## config.mk

```make
export PLATFORM = asap7
export DESIGN_NAME = sum_collector
export DESIGN_NICKNAME = d
export VERILOG_FILES = /design/src/rtl/vec_mul_pkg.sv /design/src/rtl/sum_collector_valid_pipe.sv /design/src/rtl/sum_collector.sv
export SDC_FILE = /design/constraint.sdc
export NUM_CORES = 1
export LEC_CHECK = 0
export ABC_AREA = 1
export BUFFER_PORTS_ARGS = -buffer_cell BUFx2_ASAP7_75t_R
export CORE_UTILIZATION = 35
export CORNER = TC
export DETAILED_ROUTE_END_ITERATION = 7
export PLACE_DENSITY = 0.61
export SLEW_MARGIN = 20
export SYNTH_ARGS = -nofsm -noshare
export SYNTH_HDL_FRONTEND = slang
export SYNTH_SLANG_ARGS = --single-unit
```

## constraint.sdc

```tcl
# times in ps, capacitances in fF
create_clock -name clk -period 1270 [get_ports clk]
set_clock_uncertainty 5 [all_clocks]
set_input_delay 254 -clock clk [delete_from_list [all_inputs] [get_ports clk]]
set_output_delay 254 -clock clk [all_outputs]
set_load 10 [all_outputs]
```

## src/rtl/vec_mul_pkg.sv

```systemverilog
// Shared definitions for the vector-multiplier datapath: default widths,
// collector state encoding and a width helper for index/counter registers.
package vec_mul_pkg;

  localparam int DEF_PARTIAL_SUM_BW = 20;
  localparam int DEF_MATRIX_SIZE    = 8;
  localparam int DEF_TREE_LATENCY   = 1;

  typedef enum logic [1:0] {
    EMPTY = 2'd0,
    FULL  = 2'd1,
    STALL = 2'd2
  } col_state_e;

  // Bits needed to hold values 0..n-1, never less than one.
  function automatic int idx_w(input int n);
    int r;
    int v;
    r = 0;
    v = n - 1;
    while (v > 0) begin
      r++;
      v = v >> 1;
    end
    return (r < 1) ? 1 : r;
  endfunction

endpackage

```

## src/rtl/sum_collector_valid_pipe.sv

```systemverilog
// valid_pipe: shift line that tracks launched rows through the adder tree;
// exposes the tail (sum valid this cycle) and the number of rows in flight.
module valid_pipe #(
  parameter int DEPTH = 1,
  parameter int CNT_W = 1
) (
  input  logic             clk,
  input  logic             rst,
  input  logic             in_i,
  output logic             tail_o,
  output logic [CNT_W-1:0] count_o
);

  logic [DEPTH-1:0] line_q;

  always_ff @(posedge clk or posedge rst) begin
    if (rst) begin
      line_q <= '0;
    end else begin
      line_q[0] <= in_i;
      for (int i = 1; i < DEPTH; i++) begin
        line_q[i] <= line_q[i-1];
      end
    end
  end

  assign tail_o = line_q[DEPTH-1];

  always_comb begin
    count_o = '0;
    for (int i = 0; i < DEPTH; i++) begin
      count_o = count_o + CNT_W'(line_q[i]);
    end
  end

endmodule

```

## src/rtl/sum_collector.sv

```systemverilog
// sum_collector: packs MATRIX_SIZE adder-tree results into one output vector
// with fill/output double buffering. Define SUM_COLLECTOR_SAT_EN to saturate on narrowing.
module sum_collector
  import vec_mul_pkg::*;
#(
  parameter int PARTIAL_SUM_BW = DEF_PARTIAL_SUM_BW,
  parameter int OUT_BW         = DEF_PARTIAL_SUM_BW,
  parameter int MATRIX_SIZE    = DEF_MATRIX_SIZE,
  parameter int TREE_LATENCY   = DEF_TREE_LATENCY
) (
  input  logic                             clk,
  input  logic                             rst,
  input  logic                             in_valid,
  output logic                             in_ready,
  input  logic signed [PARTIAL_SUM_BW-1:0] final_sum,
  output logic                             out_valid,
  input  logic                             out_ready,
  output logic [OUT_BW*MATRIX_SIZE-1:0]    out_vec_flat
);

  localparam int IDX_W = idx_w(MATRIX_SIZE);
  localparam int CNT_W = idx_w(TREE_LATENCY + 1);
  localparam int OCC_W = idx_w(2*MATRIX_SIZE + TREE_LATENCY + 1) + 1;
  localparam logic [OCC_W-1:0] VEC_OCC   = OCC_W'(MATRIX_SIZE);
  localparam logic [OCC_W-1:0] OCC_LIMIT = OCC_W'(2*MATRIX_SIZE);

`ifdef SUM_COLLECTOR_SAT_EN
  localparam logic signed [PARTIAL_SUM_BW-1:0] SAT_MAX =
    (PARTIAL_SUM_BW'(1) << (OUT_BW-1)) - PARTIAL_SUM_BW'(1);
  localparam logic signed [PARTIAL_SUM_BW-1:0] SAT_MIN = ~SAT_MAX;
`endif

  function automatic logic [OUT_BW-1:0] conv(input logic signed [PARTIAL_SUM_BW-1:0] s);
`ifdef SUM_COLLECTOR_SAT_EN
    if (s > SAT_MAX) return SAT_MAX[OUT_BW-1:0];
    if (s < SAT_MIN) return SAT_MIN[OUT_BW-1:0];
`endif
    return s[OUT_BW-1:0];
  endfunction

  col_state_e                     state_q;
  logic                           out_valid_q;
  logic [OUT_BW*MATRIX_SIZE-1:0]  out_vec_q;
  logic [OUT_BW-1:0]              fill_q [MATRIX_SIZE];
  logic [OUT_BW-1:0]              fill_d [MATRIX_SIZE];
  logic [IDX_W-1:0]               fill_idx_q;
  logic [OUT_BW*MATRIX_SIZE-1:0]  fill_flat;
  logic [CNT_W-1:0]               in_flight;
  logic [OCC_W-1:0]               occupancy;
  logic                           accept;
  logic                           cap;
  logic                           fill_done;
  logic                           handshake;

  assign accept    = in_valid && in_ready;
  assign handshake = out_valid_q && out_ready;
  assign fill_done = cap && (fill_idx_q == IDX_W'(MATRIX_SIZE-1));

  valid_pipe #(
    .DEPTH (TREE_LATENCY),
    .CNT_W (CNT_W)
  ) u_valid_pipe (
    .clk     (clk),
    .rst     (rst),
    .in_i    (accept),
    .tail_o  (cap),
    .count_o (in_flight)
  );

  // Credits span both buffers, so the next vector may start filling while the
  // current one drains; a launch is refused only when every slot is spoken for.
  assign occupancy = (out_valid_q ? VEC_OCC : '0)
                   + ((state_q == STALL) ? VEC_OCC : '0)
                   + OCC_W'(fill_idx_q)
                   + OCC_W'(in_flight);
  assign in_ready  = (occupancy < OCC_LIMIT);

  always_comb begin
    fill_d = fill_q;
    if (cap) fill_d[fill_idx_q] = conv(final_sum);
  end

  always_comb begin
    fill_flat = '0;
    for (int i = 0; i < MATRIX_SIZE; i++) begin
      fill_flat[i*OUT_BW +: OUT_BW] = fill_d[i];
    end
  end

  // The completing sum is merged on its way into the output register.
  always_ff @(posedge clk or posedge rst) begin
    if (rst) begin
      state_q     <= EMPTY;
      out_valid_q <= 1'b0;
      out_vec_q   <= '0;
      fill_idx_q  <= '0;
      for (int i = 0; i < MATRIX_SIZE; i++) fill_q[i] <= '0;
    end else begin
      fill_q <= fill_d;
      if (cap) fill_idx_q <= fill_idx_q + 1'b1;
      case (state_q)
        EMPTY: begin
          if (fill_done) begin
            out_vec_q   <= fill_flat;
            out_valid_q <= 1'b1;
            state_q     <= FULL;
          end
        end
        FULL: begin
          if (fill_done && handshake) begin
            out_vec_q <= fill_flat;
          end else if (fill_done) begin
            state_q <= STALL;
          end else if (handshake) begin
            out_valid_q <= 1'b0;
            state_q     <= EMPTY;
          end
        end
        STALL: begin
          if (handshake) begin
            out_vec_q <= fill_flat;
            state_q   <= FULL;
          end
        end
        default: begin
          out_valid_q <= 1'b0;
          state_q     <= EMPTY;
        end
      endcase
    end
  end

  assign out_valid    = out_valid_q;
  assign out_vec_flat = out_vec_q;

endmodule
```

Word-level counts from Yosys, hierarchy flattened --
Index checks and enable logic that the tools add are counted.
Storage, ports and cells: bits in registers 327, bits of input ports 24, word-level logic and storage cells 63
Cells by class: add/subtract/negate cells 4, magnitude comparators 3, equal/unequal tests 10, multiplexer cells 21, bitwise gates (word level) 2, reductions and logical operators 10
Operator list (number):
- 2-to-1 mux 160 bit | 4
- one-hot mux 160 bit (3 select lines) | 1
- bitwise mux 160 bit | 1
- demux 20 bit (select 3 bit) | 1
- 2-to-1 mux 20 bit | 1
- inequality test 2 bit (second input constant) | 6
- 2-to-1 mux 2 bit | 5
- 2-to-1 mux 4 bit | 2
- AND reduction 4 bit | 2
- adder 5 x 3 -> 6 bit | 1
- adder 6 x 1 -> 6 bit | 1
- < comparator 6 x 5 -> 1 bit (second input constant) | 1
- one-hot mux 2 bit (3 select lines) | 1
- adder 4 x 4 -> 5 bit | 1
- logical AND 1 bit | 5
- AND reduction 5 bit | 1
- >= comparator 4 bit (second input constant) | 1
- < comparator 4 x 1 -> 1 bit (second input constant) | 1
- 2-to-1 mux 1 bit | 4
- inverter 3 -> 4 bit | 1
- adder 3 x 1 -> 3 bit (second input constant) | 1
- == test 3 bit (second input constant) | 1
- inequality test 3 bit (second input constant) | 1
- one-hot mux 1 bit (3 select lines) | 1
- 5 further kinds | 5

Logic depth before layout (Yosys ltp) --
Gate-level depths: netlist (run 1).
word-level depth 9, depth in mapped cells 10

Hierarchy --
Synthesis (run 1) repeated with hierarchy kept, for this count alone.
Unflattened totals: cell total of the unflattened synthesis 1602, area total of the unflattened synthesis 232.084 um^2
By module, submodules not included:
- sum_collector | times used 1, cells each 1597, area each 231.443 um^2
- valid_pipe | times used 1, cells each 5, area each 0.642 um^2

Worst setup path before layout (run 1) --
OpenSTA, ideal clock, no wires.
path type input port to flip-flop, start input port out_ready, end register out_vec_q[100], in the netlist out_vec_flat[100], arrival 440.1 ps, required time 1242.2 ps, setup slack 802.1 ps, stages on the path 9, path buffers 3, cells stage by stage NAND2x1 -> INVx1 -> NAND2x1 -> OAI21x1 -> BUFx3 -> BUFx3 -> BUFx2 -> NAND2x1 -> NAND2x1
Between the ends: cells in the longest elaborated chain, start to end 4, elaborated cells on any way between the ends 5
Ends and longest elaborated chain:
- start: declaration | RTL line sum_collector.sv:17 | input logic out_ready,
- logical AND 1 bit * | RTL line sum_collector.sv:56 | assign handshake = out_valid_q && out_ready;
- logical AND 1 bit | RTL line sum_collector.sv:110 | if (fill_done && handshake) begin
- inequality test 2 bit (no source line)
- AND reduction 4 bit (no source line) *
- end signal: assignment | RTL line sum_collector.sv:104 | out_vec_q <= fill_flat;
- end signal: assignment | RTL line sum_collector.sv:111 | out_vec_q <= fill_flat;
- end signal: assignment | RTL line sum_collector.sv:121 | out_vec_q <= fill_flat;
- end: declaration | RTL line sum_collector.sv:43 | logic [OUT_BW*MATRIX_SIZE-1:0] out_vec_q;
Every way passes the cells marked *; elsewhere a longest branch is shown, timed or not. A chain may end at the register's enable or synchronous reset.

Worst setup path in the final report (run 1) --
start register fill_idx_q[0], end output port in_ready
Between the ends: cells in the longest elaborated chain, start to end 3
Ends and longest elaborated chain:
- start: declaration | RTL line sum_collector.sv:46 | logic [IDX_W-1:0] fill_idx_q;
- start signal: assignment | RTL line sum_collector.sv:100 | if (cap) fill_idx_q <= fill_idx_q + 1'b1;
- adder 5 x 3 -> 6 bit | RTL line sum_collector.sv:74 | + OCC_W'(fill_idx_q)
- adder 6 x 1 -> 6 bit | RTL line sum_collector.sv:75 | + OCC_W'(in_flight);
- < comparator 6 x 5 -> 1 bit | RTL line sum_collector.sv:76 | assign in_ready = (occupancy < OCC_LIMIT);
- end: declaration | RTL line sum_collector.sv:14 | output logic in_ready,
Every way passes these cells.

==> results of run 1 <==
layout make-up:
class,count,area (sq um),share of cell area (%)
timing repair buffer,216,18.4,6.66
sequential,327,124,44.9
tie,327,14.3,5.19
clock inverter,11,0.889,0.322
clock buffer,23,6.71,2.43
multi-input combinational,919,90.7,32.9
inverter,315,13.8,5.02
tap,241,7.03,2.55
report_power, final:
group | switching [mW] | internal, mW
clock | 0.112 | 0.116
combinational | 0.709 | 0.243
sequential | 0.0452 | 0.527
synth_stat cells:
cell type,number
AOI21x1_ASAP7_75t_R,3
BUFx4_ASAP7_75t_R,2
NAND3x1_ASAP7_75t_R,78
BUFx3_ASAP7_75t_R,13
MAJx2_ASAP7_75t_R,1
OA21x2_ASAP7_75t_R,2
AO21x1_ASAP7_75t_R,43
DFFASRHQNx1_ASAP7_75t_R,327
TIEHIx1_ASAP7_75t_R,1
INVx1_ASAP7_75t_R,315
AND2x2_ASAP7_75t_R,2
NAND2x2_ASAP7_75t_R,1
NAND2x1_ASAP7_75t_R,630
NOR2x2_ASAP7_75t_R,1
BUFx2_ASAP7_75t_R,93
NOR2x1_ASAP7_75t_R,9
OAI21x1_ASAP7_75t_R,148
XOR2x2_ASAP7_75t_R,1
registers in the layout, summed over array words and instances (netlist names):
register             flops
state_q                  2
out_valid                1
u_valid_pipe.tail_o      1
fill_idx_q               3
fill_q                 160
out_vec_flat           160
routing by layer:
layer | part of all wire (%) | routed length (um) | track usage, %
M2 | 41 | 2070 | 19.0
M3 | 50 | 2480 | 15.5
M5 | 2.4 | 118 | 1.08
M7 | 0 | 0 | 0
M6 | 0 | 0 | 0
M4 | 6.9 | 345 | 1.72
logic make-up (layout without fill, tap and decap cells):
| logic type | Yosys count | after routing |
|---|---|---|
| xor gates and xnor gates | 1 | 1 |
| other | 1 | 327 |
| DFF | 327 | 327 |
| buffers and inverters | 423 | 565 |
| AOI/OAI and AO/OA | 196 | 196 |
| and+or+nand+nor | 721 | 721 |
| adders and majority gates | 1 | 1 |
path summary, 6_finish.rpt:
path / from / end / slack (ps) / depth (start not counted)
setup / recovery: fill_idx_q[0]$_DFFE_PP0P_ / in_ready / 627 / 4
hold / removal: fill_q[144]$_DFF_PP0_ / fill_q[144]$_DFF_PP0_ / 59 / 3
setup reg to reg: fill_idx_q[0]$_DFFE_PP0P_ / out_vec_flat[90]$_DFFE_PP0P_ / 700 / 9
hold reg to reg: fill_q[144]$_DFF_PP0_ / fill_q[144]$_DFF_PP0_ / 59 / 3
max in group asynchronous: rst / out_vec_flat[98]$_DFFE_PP0P_ / 832 / 3
min in group asynchronous: rst / out_vec_flat[54]$_DFFE_PP0P_ / 182 / 2
worst reg2reg max path: cells and delay by family (launching register included):
| kind | cells | stage delay (ps) |
|---|---|---|
| simple gates | 5 | 264 |
| buf+inv | 3 | 171 |
| compound gates | 1 | 22 |
| flops | 1 | 88 |
per-stage QoR:
stage | hold WS [ps] | util (%)
final | 58.8 | 41.0
after global routing | 60.3 | 41.0
after global placement | 59.3 | 39.4
after floorplan | 58.0 | -
after detailed placement | 59.7 | 39.5
after CTS | 59.2 | 40.7
==> insert_results.sql, run 1 <==
INSERT INTO impl_metrics (metric_group, metric, value, unit) VALUES
('timing', 'timing_max_transition_violations_final', '32', ''),
('synthesis', 'postSynthRegisterBits', '327', ''),
('worst_setup_path', 'cp_cell_sequence', 'NOR2x2 > NAND2x2 > MAJx2 > BUFx2', ''),
('status', 'violations', 'slew limit', ''),
('place', 'gpl.final_weighted_congestion', '0.526', ''),
('synthesis', 'post_synth_and_or_nand_nor_area_fraction', '29.1', '%'),
('synthesis', 'synth-xor-area-share', '0.0678', '%'),
('routing', 'routed_wirelength', '5010', 'um'),
('global_routing', 'grt_overflow_total', '0', ''),
('clock_network', 'cts_made_buffers', '20', ''),
('final_layout', 'insertedDiodeCount', '0', ''),
('clock_network', 'cts_max_path_buffers', '3', ''),
('synthesis', 'synth_top_cell_by_area', 'DFFASRHQNx1_ASAP7_75t_R', ''),
('timing', 'max_freq', '1560', 'MHz'),
('hold_path', 'hold_class', 'reg2reg', ''),
('worst_setup_path', 'critical_path_required', '1011', 'ps'),
('final_layout', 'post_route_cells_drive_above_1_share', '12.2', '%'),
('timing', 'post-route-worst-setup-slack', '627', 'ps'),
('global_routing', 'gr-usage-all-layers', '7.63', '%'),
('worst_setup_path', 'worst_path_arrival', '384', 'ps'),
('timing', 'grt_setup_unrepaired', 'false', ''),
('synthesis', 'cells_after_synthesis', '1670', ''),
('place', 'place.detailed.instances', '2337', ''),
('worst_setup_path', 'critical_path_class', 'reg2out', ''),
('worst_setup_path', 'end_kind', 'primary output', ''),
('flow_run', 'timing.max_cap.violations', '0', ''),
('routing', 'vias', '14900', ''),
('timing', 'worst_slew_pin_slew', '348', 'ps'),
('final_layout', 'most_frequent_cells_in_the_layout', 'NAND2x1_ASAP7_75t_R (630), DFFASRHQNx1_ASAP7_75t_R (327), TIEHIx1_ASAP7_75t_R (327)', ''),
('timing', 'setup_total_negative_slack', '0', 'ps'),
('timing', 'finalSetupViolations', '0', ''),
('final_layout', 'flow.area_growth_from_synthesis', '16.6', '%'),
('routing', 'detail_route.drc_violations', '0', ''),
('clock_network', 'cts-htree-levels', '1', ''),
('final_layout', 'fill_cells', '3374', ''),
('worst_setup_path', 'timing.critical_path.slowest_cell_delay', '88', 'ps'),
('synthesis', 'yosysSeqAreaShare', '52.4', '%'),
('worst_setup_path', 'critical_path.slowest_cell', 'DFFASRHQNx1_ASAP7_75t_R', ''),
('power_and_ir_drop', 'total_leakage_power', '160', 'nW'),
('die', 'die_w', '28.0', 'um'),
('worst_setup_path', 'critical_path_buf_inv_count', '1', ''),
('clock_network', 'clkTransAtPathRegs', '16', 'ps'),
('routing', 'post_drt_wl_per_cell', '2.11', 'um'),
('global_routing', 'maximum_number_of_pins_on_one_net_before_global_route_repair', '118', ''),
('global_routing', 'grt_pass1_wl', '7760', 'um'),
('timing', 'slew-limit-headroom', '-8.68', '%'),
('routing', 'dr.pass1.iters', '4', ''),
('global_routing', 'first_global_vias', '13500', ''),
('synthesis', 'synth.lib_cells_used.distinct', '18', ''),
('synthesis', 'post_synthesis_cell_area', '237', 'sq um'),
('synthesis', 'area_fraction_in_compound_gates_after_synthesis', '9.12', '%'),
('timing', 'finalHoldViolations', '0', ''),
('place', 'portBuffers', '185', ''),
('worst_setup_path', 'cp-start-kind', 'register', ''),
('worst_setup_path', 'critPathTopFamily', 'simple AND/OR/NAND/NOR gates', ''),
('power_and_ir_drop', 'power_total', '1.75', 'mW'),
('synthesis', 'synthDominantCellAreaShare', '52.4', '%'),
('clock_network', 'cts_repair_resize_count', '0', ''),
('clock_network', 'worst_skew_pair.late_latency', '93', 'ps'),
('synthesis', 'top_cells_by_area_in_the_synthesized_netlist', 'DFFASRHQNx1_ASAP7_75t_R (52%), NAND2x1_ASAP7_75t_R (23%), OAI21x1_ASAP7_75t_R (7.3%), INVx1_ASAP7_75t_R (5.8%), NAND3x1_ASAP7_75t_R (5.3%)', ''),
('clock_network', 'ctsRootBufferMaster', 'BUFx8_ASAP7_75t_R', ''),
('place', 'final_hpwl_dp', '3360', 'um'),
('synthesis', 'main_combinational_cell_family_by_area_after_synthesis', 'simple AND/OR/NAND/NOR gates', ''),
('final_layout', 'nNetsFinal', '2150', ''),
('synthesis', 'synth_fa_ha_area_share', '0.0554', '%'),
('timing', 'fin_crit_sh', '50.6', '%'),
('status', 'status', 'complete, but fails checks', ''),
('place', 'detailed_place.area', '266', 'sq um'),
('power_and_ir_drop', 'vdd_ir_drop_max', '1.89', 'mV'),
('power_and_ir_drop', 'cellPowerDensity', '6350', 'mW/mm^2'),
('final_layout', 'mostFrequentLayoutCell', 'NAND2x1_ASAP7_75t_R', '');
Note: power is estimated with default switching activity, not from simulation.
==> inputs of run 2 (changes only) <==
==> constraint.sdc (replaced) <==
# times in ps, capacitances in fF
create_clock -name clk -period 620 [get_ports clk]
set_clock_uncertainty 5 [all_clocks]
set_input_delay 124 -clock clk [delete_from_list [all_inputs] [get_ports clk]]
set_output_delay 124 -clock clk [all_outputs]
set_load 10 [all_outputs]
==> insert_results.sql, run 2 (synthesis gave the netlist of run 1 again) <==
INSERT INTO impl_metrics (metric_group, metric, value, unit) VALUES
('clock_network', 'cts_max_path_buffers', '3', ''),
('final_layout', 'post_route_cells_drive_above_1_share', '12.4', '%'),
('timing', 'setup_total_negative_slack', '0', 'ps'),
('final_layout', 'multi_input_area', '90.7', 'sq um'),
('die', 'pin_count', '186', ''),
('worst_setup_path', 'cp-start-kind', 'register', ''),
('routing', 'dr.pass1.iters', '4', ''),
('die', 'die_area', '784', 'sq um'),
('place', 'gpl.final_weighted_congestion', '0.537', ''),
('worst_setup_path', 'timing.critical_path.slowest_cell_delay', '75', 'ps'),
('routing', 'vias', '14800', ''),
('power_and_ir_drop', 'netSwitchingFraction', '49.0', '%'),
('routing', 'via_per_inst', '6.18', ''),
('die', 'floorplan.initialDensity', '35.2', '%'),
('worst_setup_path', 'worst_setup_path_startpoint', 'u_valid_pipe.tail_o$_DFF_PP0_', ''),
('die', 'fp.dieH', '28.0', 'um'),
('clock_network', 'tritoncts_num_sinks', '327', ''),
('clock_network', 'post_cts_hold_buffer_count', '0', ''),
('timing', 'grt_setup_unrepaired', 'false', ''),
('final_layout', 'most_frequent_cells_in_the_layout', 'NAND2x1_ASAP7_75t_R (630), DFFASRHQNx1_ASAP7_75t_R (327), TIEHIx1_ASAP7_75t_R (327)', ''),
('timing', 'min_period', '497', 'ps'),
('clock_network', 'cts-htree-levels', '1', ''),
('final_layout', 'stdcell_area', '277', 'sq um'),
('clock_network', 'cts_made_buffers', '20', ''),
('routing', 'first_iter_violations', '483', ''),
('timing', 'fin_crit_sh', '80.2', '%'),
('global_routing', 'maximum_number_of_pins_on_one_net_before_global_route_repair', '127', ''),
('clock_network', 'post-cts-setup-buffer-count', '0', ''),
('die', 'die_w', '28.0', 'um'),
('worst_setup_path', 'timing.rr.start', 'fill_idx_q[2]$_DFFE_PP0P_', ''),
('global_routing', 'grt_overflow_total', '0', ''),
('clock_network', 'ctsRootBufferMaster', 'BUFx8_ASAP7_75t_R', ''),
('place', 'dp_worst_setup_slack', '158', 'ps'),
('power_and_ir_drop', 'cellPowerDensity', '13000', 'mW/mm^2'),
('clock_network', 'worst_skew_pair.late_latency', '90', 'ps'),
('die', 'rows', '96', ''),
('power_and_ir_drop', 'power_total', '3.61', 'mW'),
('worst_setup_path', 'worst_path_arrival', '368', 'ps'),
('power_and_ir_drop', 'seqPwrFrac', '32.6', '%'),
('timing', 'timing_max_transition_violations_final', '0', ''),
('worst_setup_path', 'critical_path_buf_inv_count', '2', ''),
('worst_setup_path', 'critical_path_class', 'reg2out', ''),
('timing', 'finalSetupViolations', '0', ''),
('power_and_ir_drop', 'vdd_ir_drop_max', '4.27', 'mV'),
('clock_network', 'clkTransAtPathRegs', '18', 'ps'),
('global_routing', 'gr-usage-all-layers', '7.79', '%'),
('hold_path', 'hold_class', 'in2async', ''),
('worst_setup_path', 'end_kind', 'primary output', ''),
('timing', 'worst_slew_pin_slew', '237', 'ps'),
('final_layout', 'mostFrequentLayoutCell', 'NAND2x1_ASAP7_75t_R', ''),
('timing', 'finalHoldViolations', '0', ''),
('global_routing', 'first_global_vias', '13500', ''),
('routing', 'detail_route.drc_violations', '0', ''),
('clock_network', 'cts_repair_resize_count', '0', ''),
('final_layout', 'nNetsFinal', '2155', ''),
('worst_setup_path', 'critical_path.slowest_cell', 'DFFASRHQNx1_ASAP7_75t_R', ''),
('place', 'detailed_place.area', '267', 'sq um'),
('status', 'status', 'finished, final reports clean', ''),
('power_and_ir_drop', 'switching_power', '1.77', 'mW'),
('die', 'core_area', '673', 'sq um'),
('worst_setup_path', 'worst_path_maximum_fanout', '26', ''),
('flow_run', 'timing.max_cap.violations', '0', ''),
('final_layout', 'insertedDiodeCount', '0', ''),
('worst_setup_path', 'critPathTopFamily', 'buffers and inverters', ''),
('final_layout', 'register_area', '124', 'sq um'),
('routing', 'routed_wirelength', '5130', 'um'),
('timing', 'post-route-worst-setup-slack', '123', 'ps'),
('worst_setup_path', 'critical_path_required', '491', 'ps'),
('routing', 'drtAntennaViolNets', '0', ''),
('global_routing', 'grt_pass1_wl', '7860', 'um'),
('timing', 'max_freq', '2010', 'MHz'),
('timing', 'slew-limit-headroom', '26.0', '%'),
('routing', 'post_drt_wl_per_cell', '2.15', 'um'),
('place', 'final_hpwl_dp', '3480', 'um'),
('power_and_ir_drop', 'intPower', '1.84', 'mW'),
('power_and_ir_drop', 'power.share.clock', '13.6', '%'),
('clock_network', 'tritoncts', 'done', ''),
('final_layout', 'flow.area_growth_from_synthesis', '17.1', '%'),
('power_and_ir_drop', 'pwr-share-comb', '53.9', '%'),
('worst_setup_path', 'cp_cell_sequence', 'NOR2x1 > NAND2x2 > BUFx3 > MAJx2 > BUFx2', ''),
('place', 'portBuffers', '185', ''),
('power_and_ir_drop', 'total_leakage_power', '162', 'nW'),
('final_layout', 'fill_cells', '3348', '');
run 2: changes by cell type in the layout (fill, tap and decap cells not counted), sizes merged:
cell  delta
INV      -8
BUF     +14
run 2: cell type report:
class / instances / area share, %
Tap cell: 241 / 2.54
Timing Repair Buffer: 221 / 6.85
Inverter: 315 / 5.01
Multi-Input combinational cell: 919 / 32.7
Clock inverter: 3 / 0.110
Sequential cell: 327 / 44.7
Tie cell: 327 / 5.16
Clock buffer: 32 / 2.85
run 2: worst paths after layout:
path	depth (start not counted)	endpoint	slack [ps]
worst max-delay path	5	in_ready	123
worst min-delay path	2	fill_q[136]$_DFF_PP0_	39
worst max register to register	7	out_vec_flat[6]$_DFFE_PP0P_	180
worst min register to register	2	fill_q[79]$_DFF_PP0_	59
max in group asynchronous	4	fill_q[44]$_DFF_PP0_	360
min in group clk	2	u_valid_pipe.tail_o$_DFF_PP0_	51
run 2: metal layers:
layer	up-vias	GRT usage (%)	routed length [um]
M1	5467	-	-
M2	8485	19.0	2070
M3	670	16.0	2560
M4	129	1.87	373
M5	0	1.14	127
M6	0	0	0
M7	-	0	0
run 2: per-stage QoR:
stage	utilization, %	instances	hold slack [ps]
after floorplan	-	1996	58.0
after global placement	39.6	2339	59.2
after detailed placement	39.6	2341	59.9
after CTS	40.8	2376	41.8
after global routing	41.2	2385	36.5
final	41.2	2385	39.3
run 2: power by group through the flow:
stage / Sequential (mW) / Combinational (mW) / Clock, mW
4_1_cts: 1.18 / 1.95 / 0.498
3_5_place_dp: 1.19 / 1.95 / 0
3_3_place_gp: 1.19 / 1.93 / 0
5_1_grt: 1.19 / 2.03 / 0.515
2_1_floorplan: 1.18 / 1.65 / 0
6_report: 1.17 / 1.94 / 0.489
==> inputs of run 3 (changes only) <==
--- a/config.mk
+++ b/config.mk
@@ -10,7 +10,7 @@
 export CORE_UTILIZATION = 35
 export CORNER = TC
 export DETAILED_ROUTE_END_ITERATION = 7
-export PLACE_DENSITY = 0.61
+export PLACE_DENSITY = 0.63
 export SLEW_MARGIN = 20
 export SYNTH_ARGS = -nofsm -noshare
 export SYNTH_HDL_FRONTEND = slang
==> constraint.sdc (replaced) <==
# times in ps, capacitances in fF
create_clock -name clk -period 450 [get_ports clk]
set_clock_uncertainty 5 [all_clocks]
set_input_delay 90 -clock clk [delete_from_list [all_inputs] [get_ports clk]]
set_output_delay 90 -clock clk [all_outputs]
set_load 10 [all_outputs]
==> insert_results.sql, run 3 (synthesis gave the netlist of run 1 again) <==
INSERT INTO impl_metrics (metric_group, metric, value, unit) VALUES
('global_routing', 'first_global_vias', '13400', ''),
('worst_setup_path', 'end_kind', 'register', ''),
('routing', 'vias', '14800', ''),
('global_routing', 'maximum_number_of_pins_on_one_net_before_global_route_repair', '104', ''),
('die', 'core_area', '673', 'sq um'),
('worst_setup_path', 'critical_path_required', '523', 'ps'),
('timing', 'fin_crit_sh', '94.7', '%'),
('worst_setup_path', 'critical_path_class', 'reg2reg', ''),
('final_layout', 'nNetsFinal', '2153', ''),
('routing', 'dr.pass1.iters', '4', ''),
('die', 'floorplan.initialDensity', '35.2', '%'),
('worst_setup_path', 'worst_setup_path_startpoint', 'u_valid_pipe.tail_o$_DFF_PP0_', ''),
('die', 'pin_count', '186', ''),
('timing', 'worst_slew_pin_slew', '272', 'ps'),
('hold_path', 'hold_class', 'in2async', ''),
('timing', 'max_freq', '2350', 'MHz'),
('global_routing', 'grt_pass1_wl', '7760', 'um'),
('worst_setup_path', 'critical_path_buf_inv_count', '2', ''),
('worst_setup_path', 'cp-start-kind', 'register', ''),
('die', 'fp.dieH', '28.0', 'um'),
('die', 'die_w', '28.0', 'um'),
('place', 'gpl.final_weighted_congestion', '0.546', ''),
('clock_network', 'post-cts-setup-buffer-count', '0', ''),
('place', 'portBuffers', '185', ''),
('worst_setup_path', 'timing.rr.start', 'u_valid_pipe.tail_o$_DFF_PP0_', ''),
('final_layout', 'flow.area_growth_from_synthesis', '17.0', '%'),
('global_routing', 'gr-usage-all-layers', '7.67', '%'),
('final_layout', 'stdcell_area', '277', 'sq um'),
('power_and_ir_drop', 'power_total', '4.98', 'mW'),
('final_layout', 'mostFrequentLayoutCell', 'NAND2x1_ASAP7_75t_R', ''),
('routing', 'routed_wirelength', '5040', 'um'),
('routing', 'detail_route.drc_violations', '0', ''),
('status', 'status', 'finished, final reports clean', ''),
('power_and_ir_drop', 'cellPowerDensity', '18000', 'mW/mm^2'),
('clock_network', 'tritoncts_num_sinks', '327', ''),
('worst_setup_path', 'worst_path_arrival', '500', 'ps'),
('clock_network', 'tritoncts', 'done', ''),
('clock_network', 'cts_repair_resize_count', '0', ''),
('routing', 'first_iter_violations', '402', ''),
('place', 'detailed_place.area', '268', 'sq um'),
('final_layout', 'finalNonFillerCells', '2384', ''),
('clock_network', 'cts_max_path_buffers', '3', ''),
('worst_setup_path', 'worst_path_maximum_fanout', '79', ''),
('final_layout', 'insertedDiodeCount', '0', ''),
('timing', 'min_period', '426', 'ps'),
('routing', 'drtAntennaViolNets', '0', ''),
('clock_network', 'cts_made_buffers', '20', ''),
('worst_setup_path', 'timing.critical_path.slowest_cell_delay', '75', 'ps'),
('worst_setup_path', 'timing.critical_path.depth', '7', ''),
('clock_network', 'cts-htree-levels', '1', ''),
('global_routing', 'grt_overflow_total', '0', ''),
('worst_setup_path', 'cp_cell_sequence', 'NOR2x1 > BUFx3 > NAND3x1 > OAI21x1 > BUFx24 > NAND2x1 > NAND2x1', ''),
('timing', 'finalHoldViolations', '0', ''),
('timing', 'setup_total_negative_slack', '0', 'ps'),
('power_and_ir_drop', 'total_leakage_power', '160', 'nW'),
('die', 'die_area', '784', 'sq um'),
('flow_run', 'timing.max_cap.violations', '0', ''),
('final_layout', 'post_route_cells_drive_above_1_share', '12.4', '%'),
('worst_setup_path', 'crit_path_frequent_cell', 'NAND2x1_ASAP7_75t_R', ''),
('worst_setup_path', 'rr_worst_depth', '7', ''),
('die', 'rows', '96', ''),
('timing', 'finalSetupViolations', '0', ''),
('routing', 'post_drt_wl_per_cell', '2.12', 'um'),
('clock_network', 'post_cts_hold_buffer_count', '0', ''),
('clock_network', 'ctsRootBufferMaster', 'BUFx8_ASAP7_75t_R', ''),
('place', 'place.detailed.instances', '2348', ''),
('worst_setup_path', 'critPathTopFamily', 'simple AND/OR/NAND/NOR gates', ''),
('timing', 'slew-limit-headroom', '15.1', '%'),
('clock_network', 'worst_skew_pair.late_latency', '92', 'ps'),
('routing', 'via_per_inst', '6.21', ''),
('power_and_ir_drop', 'vdd_ir_drop_max', '5.66', 'mV'),
('timing', 'timing_max_transition_violations_final', '0', ''),
('worst_setup_path', 'critical_path.slowest_cell', 'DFFASRHQNx1_ASAP7_75t_R', ''),
('timing', 'grt_setup_unrepaired', 'false', ''),
('clock_network', 'clkTransAtPathRegs', '17', 'ps'),
('final_layout', 'most_frequent_cells_in_the_layout', 'NAND2x1_ASAP7_75t_R (630), DFFASRHQNx1_ASAP7_75t_R (327), TIEHIx1_ASAP7_75t_R (327)', ''),
('place', 'final_hpwl_dp', '3510', 'um');
## run 3: cell count changes in the layout (fill, tap and decap cells not counted), sizes merged
cell	previous run	this run
BUF	253	248
CKINVDC	0	2
INV	318	320
## run 3: routing by layer
layer	up-vias	share of wire, %	wire [um]	global-route usage, %
M1	5464	-	-	-
M2	8498	39	1990	18.6
M3	702	50	2510	15.7
M4	146	7.9	399	1.90
M5	2	2.8	142	1.29
M6	0	0	0	0
M7	-	0	0	0
## run 3: worst reg2reg max path: cells and delay by family (launching register included)
kind	cells	stage delay (ps)
AO/OA/AOI/OAI	1	26
buffers and inverters	2	90
flip-flops	1	75
AND/OR/NAND/NOR	4	218
## run 3: power by group
group | leakage, nW | switching, mW | total [mW] | internal (mW)
logic | 90.4 | 2.00 | 2.68 | 0.676
clock network | 13.0 | 0.317 | 0.688 | 0.371
registers | 56.6 | 0.128 | 1.62 | 1.49
total | 160 | 2.45 | 4.98 | 2.53
## run 3: final timing paths
kind                                            endpoint  slack (ps)
max                         out_vec_flat[96]$_DFFE_PP0P_          24
min                         out_vec_flat[34]$_DFFE_PP0P_          15
max reg2reg                 out_vec_flat[96]$_DFFE_PP0P_          24
min reg2reg                        fill_q[120]$_DFF_PP0_          59
max in group asynchronous      fill_idx_q[1]$_DFFE_PP0P_         275
min in group clk           u_valid_pipe.tail_o$_DFF_PP0_          18
## run 3: layout make-up
type / instances / area (sq um)
Tap cell: 241 / 7.03
Tie cell: 327 / 14.3
Fill cell: 3274 / 396
Clock inverter: 7 / 1.12
Clock buffer: 29 / 7.79
Timing Repair Buffer: 219 / 17.9
Sequential cell: 327 / 124
Multi-Input combinational cell: 919 / 90.7
Inverter: 315 / 13.9
## run 3: metrics by stage
| stage | hold WS, ps | utilization [%] | worst slack, ps |
|---|---|---|---|
| 2_1_floorplan | 58.0 | - | 62.9 |
| 3_3_place_gp | 59.3 | 39.8 | 87.7 |
| 3_5_place_dp | 59.8 | 39.8 | 85.3 |
| 4_1_cts | 15.1 | 41.1 | 21.2 |
| 5_1_grt | 7.75 | 41.1 | 10.3 |
| 6_report | 14.5 | 41.1 | 23.8 |
